[config.mk]
export PLATFORM = ihp-sg13g2
export DESIGN_NAME = disp_colr_adapt
export DESIGN_NICKNAME = d
export VERILOG_FILES = /design/src/rtl/disp_pkg.sv /design/src/rtl/disp_dither_pos.sv /design/src/rtl/disp_colr_adapt.sv
export SDC_FILE = /design/constraint.sdc
export NUM_CORES = 1
export LEC_CHECK = 0
export BUFFER_PORTS_ARGS = -buffer_cell sg13g2_buf_2
export CAP_MARGIN = 20
export CORE_UTILIZATION = 49
export CTS_CLUSTER_DIAMETER = 50
export DETAILED_ROUTE_END_ITERATION = 16
export PLACE_DENSITY = 0.8
export SYNTH_ARGS = -nofsm -noshare
export SYNTH_HDL_FRONTEND = slang
export SYNTH_SLANG_ARGS = --single-unit
[constraint.sdc]
create_clock -name clk_pix -period 1 [get_ports clk_pix]
set_clock_uncertainty 0.2 [all_clocks]
set_input_delay 0.25 -clock clk_pix [delete_from_list [all_inputs] [get_ports clk_pix]]
set_output_delay 0.25 -clock clk_pix [all_outputs]
set_load 0.01 [all_outputs]
[src/rtl/disp_pkg.sv]
// Shared definitions for the display colour adapter: conversion modes and
// the 4x4 ordered-dither (Bayer) threshold table.
package disp_pkg;

  typedef enum logic [1:0] {
    MODE_REPL   = 2'd0,
    MODE_PAD    = 2'd1,
    MODE_DITHER = 2'd2,
    MODE_RSVD   = 2'd3
  } mode_e;

  // Bayer threshold (0..15) at the given row/column.
  function automatic logic [3:0] bayer_val(input logic [1:0] row, input logic [1:0] col);
    logic [3:0] v;
    case ({row, col})
      4'd0:    v = 4'd0;
      4'd1:    v = 4'd8;
      4'd2:    v = 4'd2;
      4'd3:    v = 4'd10;
      4'd4:    v = 4'd12;
      4'd5:    v = 4'd4;
      4'd6:    v = 4'd14;
      4'd7:    v = 4'd6;
      4'd8:    v = 4'd3;
      4'd9:    v = 4'd11;
      4'd10:   v = 4'd1;
      4'd11:   v = 4'd9;
      4'd12:   v = 4'd15;
      4'd13:   v = 4'd7;
      4'd14:   v = 4'd13;
      4'd15:   v = 4'd5;
      default: v = 4'd0;
    endcase
    return v;
  endfunction

endpackage

[src/rtl/disp_dither_pos.sv]
// Tracks the screen position (column, row, frame, each mod 4) that selects the
// dither threshold; also flags the vsync rising edge for mode capture.
module disp_dither_pos (
  input  logic       clk,
  input  logic       rst_n,
  input  logic       in_vsync,
  input  logic       in_de,
  output logic [1:0] cx,
  output logic [1:0] cy,
  output logic [1:0] cf,
  output logic       vs_rise
);

  logic       vs_prev_r;
  logic       de_prev_r;
  logic [1:0] cx_r;
  logic [1:0] cy_r;
  logic [1:0] cf_r;

  assign vs_rise = in_vsync & ~vs_prev_r;
  assign cx      = cx_r;
  assign cy      = cy_r;
  assign cf      = cf_r;

  // Edge history and position counters; a frame start clears the row count.
  always_ff @(posedge clk or negedge rst_n) begin
    if (!rst_n) begin
      vs_prev_r <= 1'b0;
      de_prev_r <= 1'b0;
      cx_r      <= 2'd0;
      cy_r      <= 2'd0;
      cf_r      <= 2'd0;
    end else begin
      vs_prev_r <= in_vsync;
      de_prev_r <= in_de;
      cx_r      <= in_de ? (cx_r + 2'd1) : 2'd0;
      if (vs_rise) begin
        cy_r <= 2'd0;
        cf_r <= cf_r + 2'd1;
      end else if (de_prev_r && !in_de) begin
        cy_r <= cy_r + 2'd1;
      end
    end
  end

endmodule

[src/rtl/disp_colr_adapt.sv]
// Converts pixel colour depth between system and board (replicate, pad or
// ordered dither) with a fixed two-cycle latency on colour and timing.
module disp_colr_adapt
  import disp_pkg::*;
#(
  parameter int BPC_IN  = 5,
  parameter int BPC_OUT = 8,
  parameter int CHANS   = 3
) (
  input  logic                     clk_pix,
  input  logic                     rst_pix_n,
  input  logic [1:0]               mode,
  input  logic                     in_hsync,
  input  logic                     in_vsync,
  input  logic                     in_de,
  input  logic [CHANS*BPC_IN-1:0]  in_colr,
  output logic                     out_hsync,
  output logic                     out_vsync,
  output logic                     out_de,
  output logic [CHANS*BPC_OUT-1:0] out_colr
);

  localparam int D       = (BPC_IN > BPC_OUT) ? (BPC_IN - BPC_OUT) : 0;
  localparam int SHR     = (D <= 4) ? (4 - D) : 0;
  localparam int SHL     = (D > 4) ? (D - 4) : 0;
  localparam bit DITH_OK = (BPC_OUT < BPC_IN);

  logic [1:0]               cx_s;
  logic [1:0]               cy_s;
  logic [1:0]               cf_s;
  logic                     vs_rise_s;
  mode_e                    act_mode_r;
  mode_e                    s1_mode_r;
  logic                     s1_hs_r;
  logic                     s1_vs_r;
  logic                     s1_de_r;
  logic [CHANS*BPC_IN-1:0]  s1_colr_r;
  logic [3:0]               s1_t_r;
  logic [BPC_IN:0]          ts_s;
  logic [CHANS*BPC_OUT-1:0] conv_s;

  disp_dither_pos u_pos (
    .clk      (clk_pix),
    .rst_n    (rst_pix_n),
    .in_vsync (in_vsync),
    .in_de    (in_de),
    .cx       (cx_s),
    .cy       (cy_s),
    .cf       (cf_s),
    .vs_rise  (vs_rise_s)
  );

  // Stage 1: capture the pixel with the mode and threshold in force before this edge.
  always_ff @(posedge clk_pix or negedge rst_pix_n) begin
    if (!rst_pix_n) begin
      act_mode_r <= MODE_REPL;
      s1_mode_r  <= MODE_REPL;
      s1_hs_r    <= 1'b0;
      s1_vs_r    <= 1'b0;
      s1_de_r    <= 1'b0;
      s1_colr_r  <= '0;
      s1_t_r     <= 4'd0;
    end else begin
      if (vs_rise_s) begin
        act_mode_r <= mode_e'(mode);
      end
      s1_mode_r <= act_mode_r;
      s1_hs_r   <= in_hsync;
      s1_vs_r   <= in_vsync;
      s1_de_r   <= in_de;
      s1_colr_r <= in_colr;
      s1_t_r    <= bayer_val(cy_s + cf_s, cx_s);
    end
  end

  // Threshold scaled to the number of dropped bits.
  assign ts_s = (BPC_IN + 1)'(({12'd0, s1_t_r} >> SHR) << SHL);

  for (genvar ch = 0; ch < CHANS; ch++) begin : g_chan
    logic [BPC_IN-1:0]  cin_s;
    logic [BPC_IN:0]    sum_s;
    logic [BPC_OUT-1:0] rep_s;
    logic [BPC_OUT-1:0] pad_s;
    logic [BPC_OUT-1:0] dith_s;
    logic [BPC_OUT-1:0] res_s;

    assign cin_s = s1_colr_r[ch*BPC_IN +: BPC_IN];
    assign sum_s = {1'b0, cin_s} + ts_s;

    // Output bit b (from the MSB) takes input bit b mod BPC_IN; the carry saturates dither.
    for (genvar b = 0; b < BPC_OUT; b++) begin : g_bit
      localparam int SRC = BPC_IN - 1 - (b % BPC_IN);
      assign rep_s[BPC_OUT-1-b]  = cin_s[SRC];
      assign pad_s[BPC_OUT-1-b]  = (b < BPC_IN) ? cin_s[SRC] : 1'b0;
      assign dith_s[BPC_OUT-1-b] = sum_s[SRC] | sum_s[BPC_IN];
    end

    // Mode select; reserved mode and non-reducing dither fall back to replicate.
    always_comb begin
      case (s1_mode_r)
        MODE_PAD:    res_s = pad_s;
        MODE_DITHER: res_s = DITH_OK ? dith_s : rep_s;
        default:     res_s = rep_s;
      endcase
    end

    assign conv_s[ch*BPC_OUT +: BPC_OUT] = res_s;
  end

  // Stage 2: registered outputs, colour blanked outside active video.
  always_ff @(posedge clk_pix or negedge rst_pix_n) begin
    if (!rst_pix_n) begin
      out_hsync <= 1'b0;
      out_vsync <= 1'b0;
      out_de    <= 1'b0;
      out_colr  <= '0;
    end else begin
      out_hsync <= s1_hs_r;
      out_vsync <= s1_vs_r;
      out_de    <= s1_de_r;
      out_colr  <= s1_de_r ? conv_s : '0;
    end
  end

endmodule

[ihp-sg13g2_excerpts/config.mk]
# Excerpt of ihp-sg13g2/config.mk
# The design's config.mk overrides what is set with ?=.
export DONT_USE_CELLS += \
sg13g2_lgcp_1 \
sg13g2_sighold \
sg13g2_slgcp_1 \
sg13g2_dfrbp_2
export IO_PLACER_V ?= Metal2
export IO_PLACER_H ?= Metal3
export CORE_MARGIN ?= 17.5
export PLACE_DENSITY ?= 0.65
export MIN_ROUTING_LAYER    ?= Metal2
export MAX_ROUTING_LAYER    ?= Metal5
[ihp-sg13g2_excerpts/tech.lef]
# Excerpt of ihp-sg13g2/lef/sg13g2_tech.lef
LAYER Metal2
  TYPE ROUTING ;
  DIRECTION VERTICAL ;
  PITCH 0.48 ;
  WIDTH 0.20 ;
END Metal2
LAYER Metal3
  TYPE ROUTING ;
  DIRECTION HORIZONTAL ;
  PITCH 0.42 ;
  WIDTH 0.20 ;
END Metal3
LAYER Metal4
  TYPE ROUTING ;
  DIRECTION VERTICAL ;
  PITCH 0.48 ;
  WIDTH 0.20 ;
END Metal4
LAYER Metal5
  TYPE ROUTING ;
  DIRECTION HORIZONTAL ;
  PITCH 0.42 ;
  WIDTH 0.20 ;
END Metal5
# Excerpt of ihp-sg13g2/lef/sg13g2_stdcell.lef
SITE CoreSite
  CLASS CORE ;
  SIZE 0.48 BY 3.78 ;
END CoreSite
[ihp-sg13g2_excerpts/setRC.tcl]
# Excerpt of ihp-sg13g2/setRC.tcl
# kohm/um and pF/um, for estimates until the routed wires are extracted.
set_layer_rc -layer Metal2 -resistance 2.53519E-03 -capacitance 1.69121E-04
set_layer_rc -layer Metal3 -resistance 1.54329E-03 -capacitance 1.82832E-04
set_layer_rc -layer Metal4 -resistance 6.31424E-04 -capacitance 1.66454E-04
set_layer_rc -layer Metal5 -resistance 6.84051E-04 -capacitance 8.57431E-05
set_wire_rc -signal -resistance 2.07259E-03 -capacitance 1.73072E-04
set_wire_rc -clock -resistance 2.48603E-03 -capacitance 1.44812E-04
[ihp-sg13g2_excerpts/cells.lib]
/* An excerpt, not the whole library; the values are those that the flow read. Cells: for some kinds
   of gate, the type with the most instances after synthesis of the first run. Some cells of the
   worst setup path after synthesis of the first run are included. Some of that path's arcs have
   their delay table, with only the index points near the path's slews and loads. Where several
   tables fit an arc's edges, the slowest sets its delay; tables that set no delay on this path are
   left out. Everything else is left out. */
/* ihp-sg13g2/lib/sg13g2_stdcell_typ_1p20V_25C.lib */
library (sg13g2_stdcell_typ_1p20V_25C) {
  delay_model : table_lookup;
  capacitive_load_unit (1,pf);
  leakage_power_unit : "1pW";
  time_unit : "1ns";
  voltage_unit : "1V";
  nom_temperature : 25;
  nom_voltage : 1.2;
  operating_conditions (sg13g2_stdcell_typ_1p20V_25C) {
    process : 1;
    temperature : 25;
    voltage : 1.2;
  }
  lu_table_template (TIMING_DELAY_7x7ds1) {
    variable_1 : input_net_transition;
    variable_2 : total_output_net_capacitance;
  }
  cell (sg13g2_and2_1) {
    area : 9.072;
    cell_leakage_power : 137.61;
    pin (X) {
      direction : "output";
      function : "(A*B)";
      max_capacitance : 0.3;
    }
    pin (A) {
      direction : "input";
      capacitance : 0.00254256;
      rise_capacitance : 0.00254437;
      fall_capacitance : 0.00254074;
    }
    pin (B) {
      direction : "input";
      capacitance : 0.00253612;
      rise_capacitance : 0.0025895;
      fall_capacitance : 0.00248274;
    }
  }
  cell (sg13g2_dfrbpq_1) {
    area : 48.9888;
    cell_leakage_power : 510.516;
    pin (Q) {
      direction : "output";
      function : "IQ";
      max_capacitance : 0.3;
    }
    pin (CLK) {
      direction : "input";
      capacitance : 0.00276968;
      rise_capacitance : 0.00296935;
      fall_capacitance : 0.00253673;
    }
    pin (D) {
      direction : "input";
      capacitance : 0.00141962;
      rise_capacitance : 0.00140953;
      fall_capacitance : 0.00142972;
    }
    pin (RESET_B) {
      direction : "input";
      capacitance : 0.00508666;
      rise_capacitance : 0.00509659;
      fall_capacitance : 0.00507838;
    }
    ff (IQ,IQN) {
      clear : "RESET_B'";
      clocked_on : "CLK";
      next_state : "D";
    }
  }
  cell (sg13g2_mux2_1) {
    area : 18.144;
    pin (X) {
      direction : "output";
      function : "(!S*A0)+(S*A1)";
      max_capacitance : 0.3;
      timing () {
        related_pin : "S";
        timing_sense : negative_unate;
        timing_type : combinational;
        when : "(A0 * !A1)";
        cell_fall (TIMING_DELAY_7x7ds1) {
          index_1 ("0.0966, 0.174, 0.3294");
          index_2 ("0.001, 0.0234");
          values ( \
            "0.171992, 0.237997", \
            "0.193266, 0.259153", \
            "0.223782, 0.289763" \
          );
        }
      }
    }
    pin (A0) {
      direction : "input";
      capacitance : 0.00278055;
      rise_capacitance : 0.00282301;
      fall_capacitance : 0.00273808;
    }
    pin (A1) {
      direction : "input";
      capacitance : 0.00288461;
      rise_capacitance : 0.0029269;
      fall_capacitance : 0.00284232;
    }
    pin (S) {
      direction : "input";
      capacitance : 0.00505031;
      rise_capacitance : 0.00509659;
      fall_capacitance : 0.00500403;
    }
  }
  cell (sg13g2_nor2b_1) {
    area : 9.072;
    cell_leakage_power : 130.258;
    pin (Y) {
      direction : "output";
      function : "!(A+!B_N)";
      max_capacitance : 0.3;
      timing () {
        related_pin : "B_N";
        timing_sense : positive_unate;
        timing_type : combinational;
        cell_rise (TIMING_DELAY_7x7ds1) {
          index_1 ("0.0186, 0.0966");
          index_2 ("0.001, 0.0234");
          values ( \
            "0.0718906, 0.203199", \
            "0.105429, 0.236985" \
          );
        }
      }
    }
    pin (A) {
      direction : "input";
      capacitance : 0.00292348;
      rise_capacitance : 0.00299738;
      fall_capacitance : 0.00284958;
    }
    pin (B_N) {
      direction : "input";
      capacitance : 0.00226593;
      rise_capacitance : 0.00229613;
      fall_capacitance : 0.00223574;
    }
  }
}
== After elaboration in Yosys (flattened, before gate mapping) ==
Cells that the tools add are included.

* Register bits after elaboration: 49
* Output and inout port bits: 27
* Memories kept: 0
* ROM bits: 0
* Bits in latches: 0
* Word-level logic and storage cells: 17
* Memory bits (writable): 0

* Bitwise operators: 2
* Equal/unequal tests: 1
* Multipliers: 0
* Reductions and logical operators: 0
* Shift-type cells: 0
* Muxes and demuxes: 4
* Order comparisons: 0
* Add/sub/neg operators: 0
* Divide/modulo/power cells: 0

{| class="wikitable"
|+ Operators with widths
! kind !! count
|-
| 24-bit 2-to-1 mux || 1
|-
| 3-bit 2-to-1 mux || 3
|-
| 2-bit by 1-bit == test with 1-bit output, second input constant || 1
|-
| 1-bit AND || 1
|-
| 1-bit inverter || 1
|}

== Longest topological paths before layout ==
Gate-level depths: netlist of the first run.

* Depth in word-level cells: 3
* Mapped depth: 3
* Gate-level depth less buffers: 2

== By module ==
A second synthesis of the first run with hierarchy kept.

* Cell total of the unflattened synthesis: 98
* Area total of the unflattened synthesis: 3244.1 um^2

{| class="wikitable"
|+ By module, submodules not included
! module !! area an instance (um^2) !! cells each !! sequential area each (um^2) !! times used
|-
| disp_colr_adapt || 2701.6 || 77 || 2400.5 || 1
|-
| disp_dither_pos || 542.5 || 21 || 391.9 || 1
|}

== Least setup slack after synthesis of the first run ==
OpenSTA, ideal clock, no wires.

* Path kind: input to register
* Start point: in in_vsync
* End point: reg act_mode_r[0]
* Required time: 678 ps
* Stages: 2
* Slack: 136 ps
* Data arrival time: 543 ps
* Cells stage by stage: nor2b_1 mux2_1

* Word-level cells in the longest chain between the ends: 1

{| class="wikitable"
|+ Ends and longest elaborated chain
! item !! RTL line !! text
|-
| start: declaration || disp_colr_adapt.sv:14 || <nowiki>input logic in_vsync,</nowiki>
|-
| 1-bit AND || disp_dither_pos.sv:20 || <nowiki>assign vs_rise = in_vsync & ~vs_prev_r;</nowiki>
|-
| end signal: assignment || disp_colr_adapt.sv:65 || <nowiki>act_mode_r <= mode_e'(mode);</nowiki>
|-
| end: declaration || disp_colr_adapt.sv:32 || <nowiki>mode_e act_mode_r;</nowiki>
|}

No other way between the ends.
A chain may end at the register's enable or synchronous reset.

== Worst setup path in the final report of the first run ==
* Start point: reg out_colr[23]
* End point: out out_colr[23]

{| class="wikitable"
|+ RTL lines
! item !! RTL line !! text
|-
| start: declaration || disp_colr_adapt.sv:20 || <nowiki>output logic [CHANS*BPC_OUT-1:0] out_colr</nowiki>
|-
| start signal: assignment || disp_colr_adapt.sv:121 || <nowiki>out_colr <= s1_de_r ? conv_s : '0;</nowiki>
|}

No word-level cell between the ends.

== The excerpt's cells in the synthesized netlist of the first run ==
{| class="wikitable"
|+ Cells by type
! cell type !! count !! area (um^2)
|-
| dfrbpq_1 || 49 || 2400.5
|-
| and2_1 || 11 || 99.8
|-
| nor2b_1 || 10 || 90.7
|-
| mux2_1 || 2 || 36.3
|-
| types not in the excerpt (3) || 6 || 79.8
|-
| all cells || 78 || 2707.1
|}

== Cell delays on the worst setup path before layout of the first run ==
OpenSTA, ideal clock, no wires.

* Path kind: input to register
* Input arrival: 0.2500 ns

{| class="wikitable"
|+ Arcs
! cell type !! pins !! edge in and out !! slew at the input (ns) !! fanout !! output load (pF) !! cell delay (ns)
|-
| nor2b_1 || B_N to Y || rise to rise || 0.0000 || 2 || 0.0102 || 0.1178
|-
| mux2_1 || S to X || rise to fall || 0.1023 || 1 || 0.0014 || 0.1748
|}

* Data arrival time: 0.5426 ns
* Required time: 0.6784 ns
* Slack: 0.1358 ns

==> flow_metrics.env, run 1 <==
export IMPL_path_clk_slew_ps=50
export IMPL_vias_per_cell=4.82
export IMPL_grt_overflow_total=0
export IMPL_synth_top_cell_area_share_pct=88.7
export IMPL_antennaDiodeCount=0
export IMPL_tns_ps=0
export IMPL_die_area_mm2=0.0120
export IMPL_ios=49
export IMPL_setup_violations_final=0
export IMPL_status="complete, no violations"
export IMPL_path_class="register to primary output"
export IMPL_use_metal3_pct=7.07
export IMPL_nets=189
export IMPL_syn2layout_area_growth_pct=41.6
export IMPL_ant_nets=0
export IMPL_tap_cells=0
export IMPL_track_usage_pct=5.29
export IMPL_die_w_um=109
export IMPL_synth_area_top_cells="dfrbpq_1, and2_1, nor2b_1"
export IMPL_synth_cells=78
export IMPL_wl_per_cell_um=24.2
export IMPL_initialDrtViolationCount=31
export IMPL_core_mm2=0.00531
export IMPL_min_path_type="register to register"
export IMPL_hold_viol_final=0
export IMPL_crit_fanout=1
export IMPL_worstPathRequired_ps=550
export IMPL_startpoint="out_colr[23]$_DFF_PN0_"
export IMPL_clock_path_buffers=2
export IMPL_numPlacedInstances=137
export IMPL_drv_slew=0
export IMPL_grt_pass1_wl_mm=6.63
export IMPL_die_y_um=109
export IMPL_worstHoldStart="act_mode_r[0]$_DFFE_PN0P_"
export IMPL_cts_root_buf="buf_4"
export IMPL_grt_max_degree=9
export IMPL_pwr_density_cell_mw_per_mm2=981
export IMPL_grt_pass1_vias=912
export IMPL_use_metal4_pct=0
export IMPL_synth_avg_cell_area_um2=34.7
export IMPL_cp_depth=1
export IMPL_synth_cell_type_count=7
export IMPL_hold_depth=0
export IMPL_final_cells=172
export IMPL_num_vias=829
export IMPL_numCtsBuffers=9
export IMPL_path_cells="buf_2"
export IMPL_p_leak_nw=131
export IMPL_reg2regPathDepth=3
export IMPL_worst_slew_pin_slew_ps=146
export IMPL_syn_num_nets=100
export IMPL_final_cell_mix="dfrbpq_1, buf_2, dlygate4sd3_1"
export IMPL_peakVddDrop_mv=4.02
export IMPL_path_buf_inv=1
export IMPL_metal2_usage_pct=15.2
export IMPL_drc=0
export IMPL_drive_above_1_share_pct=41.9
export IMPL_cts_setup_buffers=0
export IMPL_synth_top_cell_by_area="dfrbpq_1"
export IMPL_cp_end_kind="primary output"
export IMPL_antenna_found_initial=0
export IMPL_rsz0062_at_grt="no"
export IMPL_dpl_worst_slack_ps=52.1
export IMPL_slew_headroom_pct=94.2
export IMPL_period_share_pct=93.7
export IMPL_yosysSeqAreaShare_pct=88.7
export IMPL_yosys_warnings=1
export IMPL_setup_slack_ps=63.0
export IMPL_drt_pass1_iter_count=4
export IMPL_cp_top_family="flip-flops"
export IMPL_rows=19
export IMPL_cpPeakStageDelay_ps=190
export IMPL_syn_area_mm2=0.00271
export IMPL_cp_arrival_ps=490
export IMPL_start_util_pct=51.0
export IMPL_critPathLaunchType="register"
export IMPL_drv_fanout=0
export IMPL_htree_levels=3
export IMPL_cp_slowest_cell="dfrbpq_1"
export IMPL_period_needed_ps=937
export IMPL_routabilityCongestion=0.492
export IMPL_drv_cap=0
export IMPL_insertion_delay_ps=220
export IMPL_rr_startpoint="s1_de_r$_DFF_PN0_"
export IMPL_busiest_layer="Metal2"
export IMPL_fmax_mhz=1070
export IMPL_wl_mm=4.17
export IMPL_io_buffers=48
export IMPL_cts_tree="done"
export IMPL_ys_ff_latch=49
export IMPL_cts_sinks=49
export IMPL_p_total_mw=3.76
## routing by layer
metal   wire [µm]  vias up
Metal1          -      469
Metal2       2590      358
Metal3       1550        2
Metal4         28        0
Metal5          0        -
## cells by family after synthesis
logic type | count (synthesis) | share of synthesized area [%]
buffers and inverters | 1 | 0.871
flip-flops | 49 | 88.7
multiplexers | 2 | 1.34
AND/OR/NAND/NOR | 26 | 9.12
## final timing paths
path | end | slack, ps
max reg2reg | out_colr[9]$_DFF_PN0_ | 130
min reg2reg | s1_mode_r[0]$_DFF_PN0_ | 10
min | s1_mode_r[0]$_DFF_PN0_ | 10
min in group asynchronous | out_colr[15]$_DFF_PN0_ | 110
max | out_colr[23] | 60
max in group asynchronous | out_colr[8]$_DFF_PN0_ | 380
## cell usage after synthesis
cell type  number
mux2_1          2
buf_8           1
nor2b_1        10
dfrbpq_1       49
and2_2          4
nor2b_2         1
and2_1         11
## flip-flops by register name, summed over array words and instances, names as in the netlist, 2 cells and up
register / count
out_colr: 24
act_mode_r: 2
s1_colr_r: 15
s1_mode_r: 2
## cell type report
cell class | instances | area [µm²]
clock buffers | 9 | 131
fillers | 198 | 1480
clock inverters | 7 | 38.1
repair buffers | 79 | 982
multi-input cells | 28 | 283
flip-flops and latches | 49 | 2400
## per-stage QoR
| step | instance area (µm²) | hold slack [ps] | util, % |
|---|---|---|---|
| 2_1_floorplan | 2710 | -16.4 | - |
| 3_3_place_gp | 3350 | -16.2 | 63.2 |
| 3_5_place_dp | 3350 | -15.8 | 63.2 |
| 4_1_cts | 3830 | 9.95 | 72.2 |
| 5_1_grt | 3830 | 3.27 | 72.2 |
| 6_report | 3830 | 9.96 | 72.2 |
## power breakdown
part	internal [mW]	switching [mW]	total, mW
sequential	2.74	0.0212	2.76
combinational	0.158	0.0939	0.252
clock	0.352	0.396	0.749
total	3.25	0.511	3.76
## what timing repair did
action                     4_1_cts  5_1_grt
setup endpoints to repair        0        0
hold endpoints to repair        19        0
gates resized for setup          0        0
hold buffers                    19        0
Note: power is estimated with default switching activity, not from simulation.
==> run 2: changes to the inputs <==
CORE_UTILIZATION = 53   (was 49)
CTS_BUF_LIST = sg13g2_buf_8 sg13g2_buf_16   (was not set)
PLACE_DENSITY = 0.85   (was 0.8)
clock period = 1.2 ns   (was 1 ns; I/O delays follow)
==> flow_metrics.env, run 2 (synthesis results as in run 1) <==
export IMPL_status="complete, no violations"
export IMPL_hold_buffers=0
export IMPL_tns_ps=0
export IMPL_min_path_type="register to register"
export IMPL_path_cells="buf_1 -> buf_1 -> and2_1"
export IMPL_io_buffers=48
export IMPL_num_vias=777
export IMPL_grt_max_degree=9
export IMPL_numCtsBuffers=9
export IMPL_period_needed_ps=936
export IMPL_die_w_um=106
export IMPL_initialDrtViolationCount=29
export IMPL_top_regs="out_colr: 24 flops, s1_colr_r: 15 flops"
export IMPL_grt_pass1_vias=828
export IMPL_p_total_mw=3.41
export IMPL_drc=0
export IMPL_path_class="register to register"
export IMPL_grt_overflow_total=0
export IMPL_clock_path_buffers=2
export IMPL_cp_slowest_cell="dfrbpq_1"
export IMPL_core_mm2=0.00483
export IMPL_worstPathRequired_ps=1050
export IMPL_antennaDiodeCount=0
export IMPL_period_share_pct=78.0
export IMPL_cts_tree="done"
export IMPL_drt_pass1_iter_count=4
export IMPL_cts_setup_buffers=0
export IMPL_crit_fanout=8
export IMPL_syn2layout_area_growth_pct=28.4
export IMPL_ios=49
export IMPL_fmax_mhz=1070
export IMPL_largest_reg_flops=24
export IMPL_regMostFlops="out_colr"
export IMPL_rows=18
export IMPL_wl_mm=4.24
export IMPL_antenna_found_initial=0
export IMPL_dp_hpwl_mm=3.04
export IMPL_critPathLaunchType="register"
export IMPL_postCtsResizedCells=0
export IMPL_tap_cells=0
export IMPL_vias_per_cell=5.11
export IMPL_wl_per_cell_um=27.9
export IMPL_peakVddDrop_mv=4.90
export IMPL_insertion_delay_ps=170
export IMPL_start_util_pct=56.0
export IMPL_ant_nets=0
export IMPL_rsz0062_at_grt="no"
export IMPL_p_leak_nw=113
export IMPL_slew_headroom_pct=91.2
export IMPL_grt_pass1_wl_mm=6.35
export IMPL_cp_arrival_ps=790
export IMPL_drv_fanout=0
export IMPL_die_y_um=106
export IMPL_routabilityCongestion=0.509
export IMPL_pwr_density_cell_mw_per_mm2=981
export IMPL_worst_slew_pin_slew_ps=220
export IMPL_drv_cap=0
export IMPL_crit_path_frequent_cell="buf_1"
export IMPL_cp_end_kind="register"
export IMPL_cts_sinks=49
export IMPL_drv_slew=0
export IMPL_die_area_mm2=0.0113
export IMPL_final_cell_mix="dfrbpq_1, buf_2, and2_1"
export IMPL_hold_viol_final=0
export IMPL_nets=169
export IMPL_cpPeakStageDelay_ps=200
export IMPL_setup_violations_final=0
export IMPL_track_usage_pct=5.59
export IMPL_drive_above_1_share_pct=42.8
export IMPL_htree_levels=3
export IMPL_cts_root_buf="buf_8"
export IMPL_path_clk_slew_ps=30
==> run 2: changes by cell type in the layout (fill, tap and decap cells not counted) <==
cell / change
buf_1: +6
buf_4: -8
buf_8: +1
dlygate4sd3_1: -19
==> run 2: layer usage <==
layer | GRT usage, % | routed length, µm | up-vias
Metal5 | 0 | 0 | -
Metal4 | 0 | 43 | 0
Metal3 | 7.16 | 1510 | 6
Metal2 | 16.4 | 2680 | 337
Metal1 | - | - | 434
==> run 2: power by group <==
group	total (mW)	switching (mW)	internal, mW
logic	0.150	0.0717	0.0783
clock network	0.950	0.382	0.569
registers	2.31	0.0186	2.29
total	3.41	0.472	2.94
==> run 2: through the flow <==
stage                     hold WS (ps)  setup slack, ps  utilization, %  cells  area [µm²]
final                             1.91              264            71.9    152        3470
after global placement           -14.9              198            66.7    136        3220
after CTS                         1.69              249            71.9    152        3470
after global routing              2.43              201            71.9    152        3470
after floorplan                  -16.4              286               -     78        2710
after detailed placement         -7.01              180            66.7    136        3220
==> run 2: path summary, 6_finish.rpt <==
path	start	endpoint	slack [ps]	depth (start not counted)
max in group asynchronous	rst_pix_n	out_colr[11]$_DFF_PN0_	350	2
hold / removal	s1_hs_r$_DFF_PN0_	out_hsync$_DFF_PN0_	2	0
setup reg to reg	s1_de_r$_DFF_PN0_	out_colr[3]$_DFF_PN0_	260	3
setup / recovery	s1_de_r$_DFF_PN0_	out_colr[3]$_DFF_PN0_	260	3
hold reg to reg	s1_hs_r$_DFF_PN0_	out_hsync$_DFF_PN0_	2	0
min in group asynchronous	rst_pix_n	out_hsync$_DFF_PN0_	160	1
==> run 2: layout make-up <==
cell class / count / area (µm²)
flip-flops and latches: 49 / 2400
fillers: 198 / 1360
repair buffers: 59 / 541
multi-input cells: 28 / 283
clock buffers: 9 / 212
clock inverters: 7 / 38.1
==> run 2: worst max-delay path: cells and delay by family, from the launching register on <==
kind          cells  cell delay, ps
flops             1             200
simple gates      1             110
buf+inv           2             310
==> run 3: changes to the inputs <==
CORE_UTILIZATION = 49   (was 53)
PLACE_DENSITY = 0.8   (was 0.85)
clock period = 0.9 ns   (was 1.2 ns; I/O delays follow)
==> flow_metrics.env, run 3 (synthesis results as in run 1) <==
export IMPL_period_share_pct=97.5
export IMPL_path_class="register to register"
export IMPL_cp_arrival_ps=720
export IMPL_nets=189
export IMPL_htree_levels=3
export IMPL_rsz0062_at_grt="yes"
export IMPL_largest_reg_flops=24
export IMPL_peakVddDrop_mv=4.50
export IMPL_setup_violations_final=0
export IMPL_route_metal3_wl_mm=1.50
export IMPL_wl_metal4_um=40
export IMPL_fmax_mhz=1140
export IMPL_period_needed_ps=877
export IMPL_cp_top_family="buffers and inverters"
export IMPL_cp_end_kind="register"
export IMPL_hold_viol_final=0
export IMPL_drive_above_1_share_pct=42.4
export IMPL_grt_pass1_vias=915
export IMPL_insertion_delay_ps=170
export IMPL_stdcell_area_mm2=0.00394
export IMPL_track_usage_pct=5.48
export IMPL_dpl_cell_area_mm2=0.00338
export IMPL_die_w_um=109
export IMPL_cpPeakStageDelay_ps=380
export IMPL_drc=0
export IMPL_final_cell_mix="dfrbpq_1, buf_2, dlygate4sd3_1"
export IMPL_drv_slew=0
export IMPL_core_mm2=0.00531
export IMPL_wl_per_cell_um=25.0
export IMPL_top_layer_used="Metal4"
export IMPL_die_area_mm2=0.0120
export IMPL_drv_cap=0
export IMPL_routabilityCongestion=0.492
export IMPL_numCtsBuffers=9
export IMPL_start_util_pct=51.0
export IMPL_cts_tree="done"
export IMPL_io_buffers=48
export IMPL_grt_max_degree=9
export IMPL_tap_cells=0
export IMPL_wl_mm=4.30
export IMPL_syn2layout_area_growth_pct=45.7
export IMPL_cts_sinks=49
export IMPL_top_regs="out_colr: 24 flops, s1_colr_r: 15 flops"
export IMPL_min_path_type="register to register"
export IMPL_wl_metal2_mm=2.76
export IMPL_worstPathRequired_ps=750
export IMPL_clock_path_buffers=2
export IMPL_initialDrtViolationCount=32
export IMPL_grt_overflow_total=0
export IMPL_path_cells="dlygate4sd3_1"
export IMPL_path_clk_slew_ps=30
export IMPL_antennaDiodeCount=0
export IMPL_tns_ps=0
export IMPL_postLayoutCoreUtil_pct=74.3
export IMPL_ant_nets=0
export IMPL_drt_pass1_iter_count=4
export IMPL_slew_headroom_pct=95.7
export IMPL_num_vias=813
export IMPL_path_buf_inv=1
export IMPL_grt_pass1_wl_mm=6.77
export IMPL_hold_slack_ps=9.26
export IMPL_pwr_density_cell_mw_per_mm2=1180
export IMPL_rows=19
export IMPL_vias_per_cell=4.73
export IMPL_drv_fanout=0
export IMPL_p_leak_nw=127
export IMPL_cp_slowest_cell="dlygate4sd3_1"
export IMPL_regMostFlops="out_colr"
export IMPL_ios=49
export IMPL_antenna_found_initial=0
export IMPL_crit_fanout=1
export IMPL_die_y_um=109
export IMPL_critPathLaunchType="register"
export IMPL_dp_hpwl_mm=2.98
export IMPL_status="complete, no violations"
export IMPL_worst_slew_pin_slew_ps=107
export IMPL_cts_root_buf="buf_8"
export IMPL_cts_setup_buffers=0
[run 3: cell count changes in the layout (fill, tap and decap cells not counted), sizes merged]
cell / previous run / this run
dlygate4sd3: 0 / 19
buf: 68 / 69
[run 3: timing repair]
item                                    CTS  global route
hold endpoints to repair                 19             0
gates resized for setup                   0             0
endpoints found under the setup margin    0             1
hold buffers                             19             0
[run 3: metal layers]
metal	track usage (%)	vias to the layer above
Metal5	0	-
Metal4	0	0
Metal3	7.10	8
Metal2	16.1	337
Metal1	-	468
[run 3: area by class of cell]
type                    instances  area [µm²]
clock buffers                   9         212
clock inverters                 7        38.1
fillers                       196        1360
multi-input cells              28         283
flip-flops and latches         49        2400
repair buffers                 79        1010
[run 3: final timing paths]
kind | cells after the start | end | slack (ps) | start
max | 1 | out_hsync$_DFF_PN0_ | 20 | s1_hs_r$_DFF_PN0_
min reg2reg | 0 | s1_mode_r[1]$_DFF_PN0_ | 9 | act_mode_r[1]$_DFFE_PN0P_
min in group asynchronous | 2 | out_colr[5]$_DFF_PN0_ | 130 | rst_pix_n
min | 0 | s1_mode_r[1]$_DFF_PN0_ | 9 | act_mode_r[1]$_DFFE_PN0P_
max reg2reg | 1 | out_hsync$_DFF_PN0_ | 20 | s1_hs_r$_DFF_PN0_
max in group asynchronous | 3 | out_colr[20]$_DFF_PN0_ | 250 | rst_pix_n
[run 3: power breakdown]
group | internal [mW] | switching [mW]
sequential | 3.06 | 0.0246
combinational | 0.183 | 0.107
clock | 0.759 | 0.521
[run 3: metrics by stage]
stage / instances / total power, mW / worst slack, ps
floorplan: 78 / 3.17 / 60.8
global placement: 137 / 3.33 / -1.32
detailed placement: 137 / 3.34 / -16.1
CTS: 172 / 4.67 / 28.8
global route: 172 / 4.80 / -2.19
finish: 172 / 4.65 / 22.5
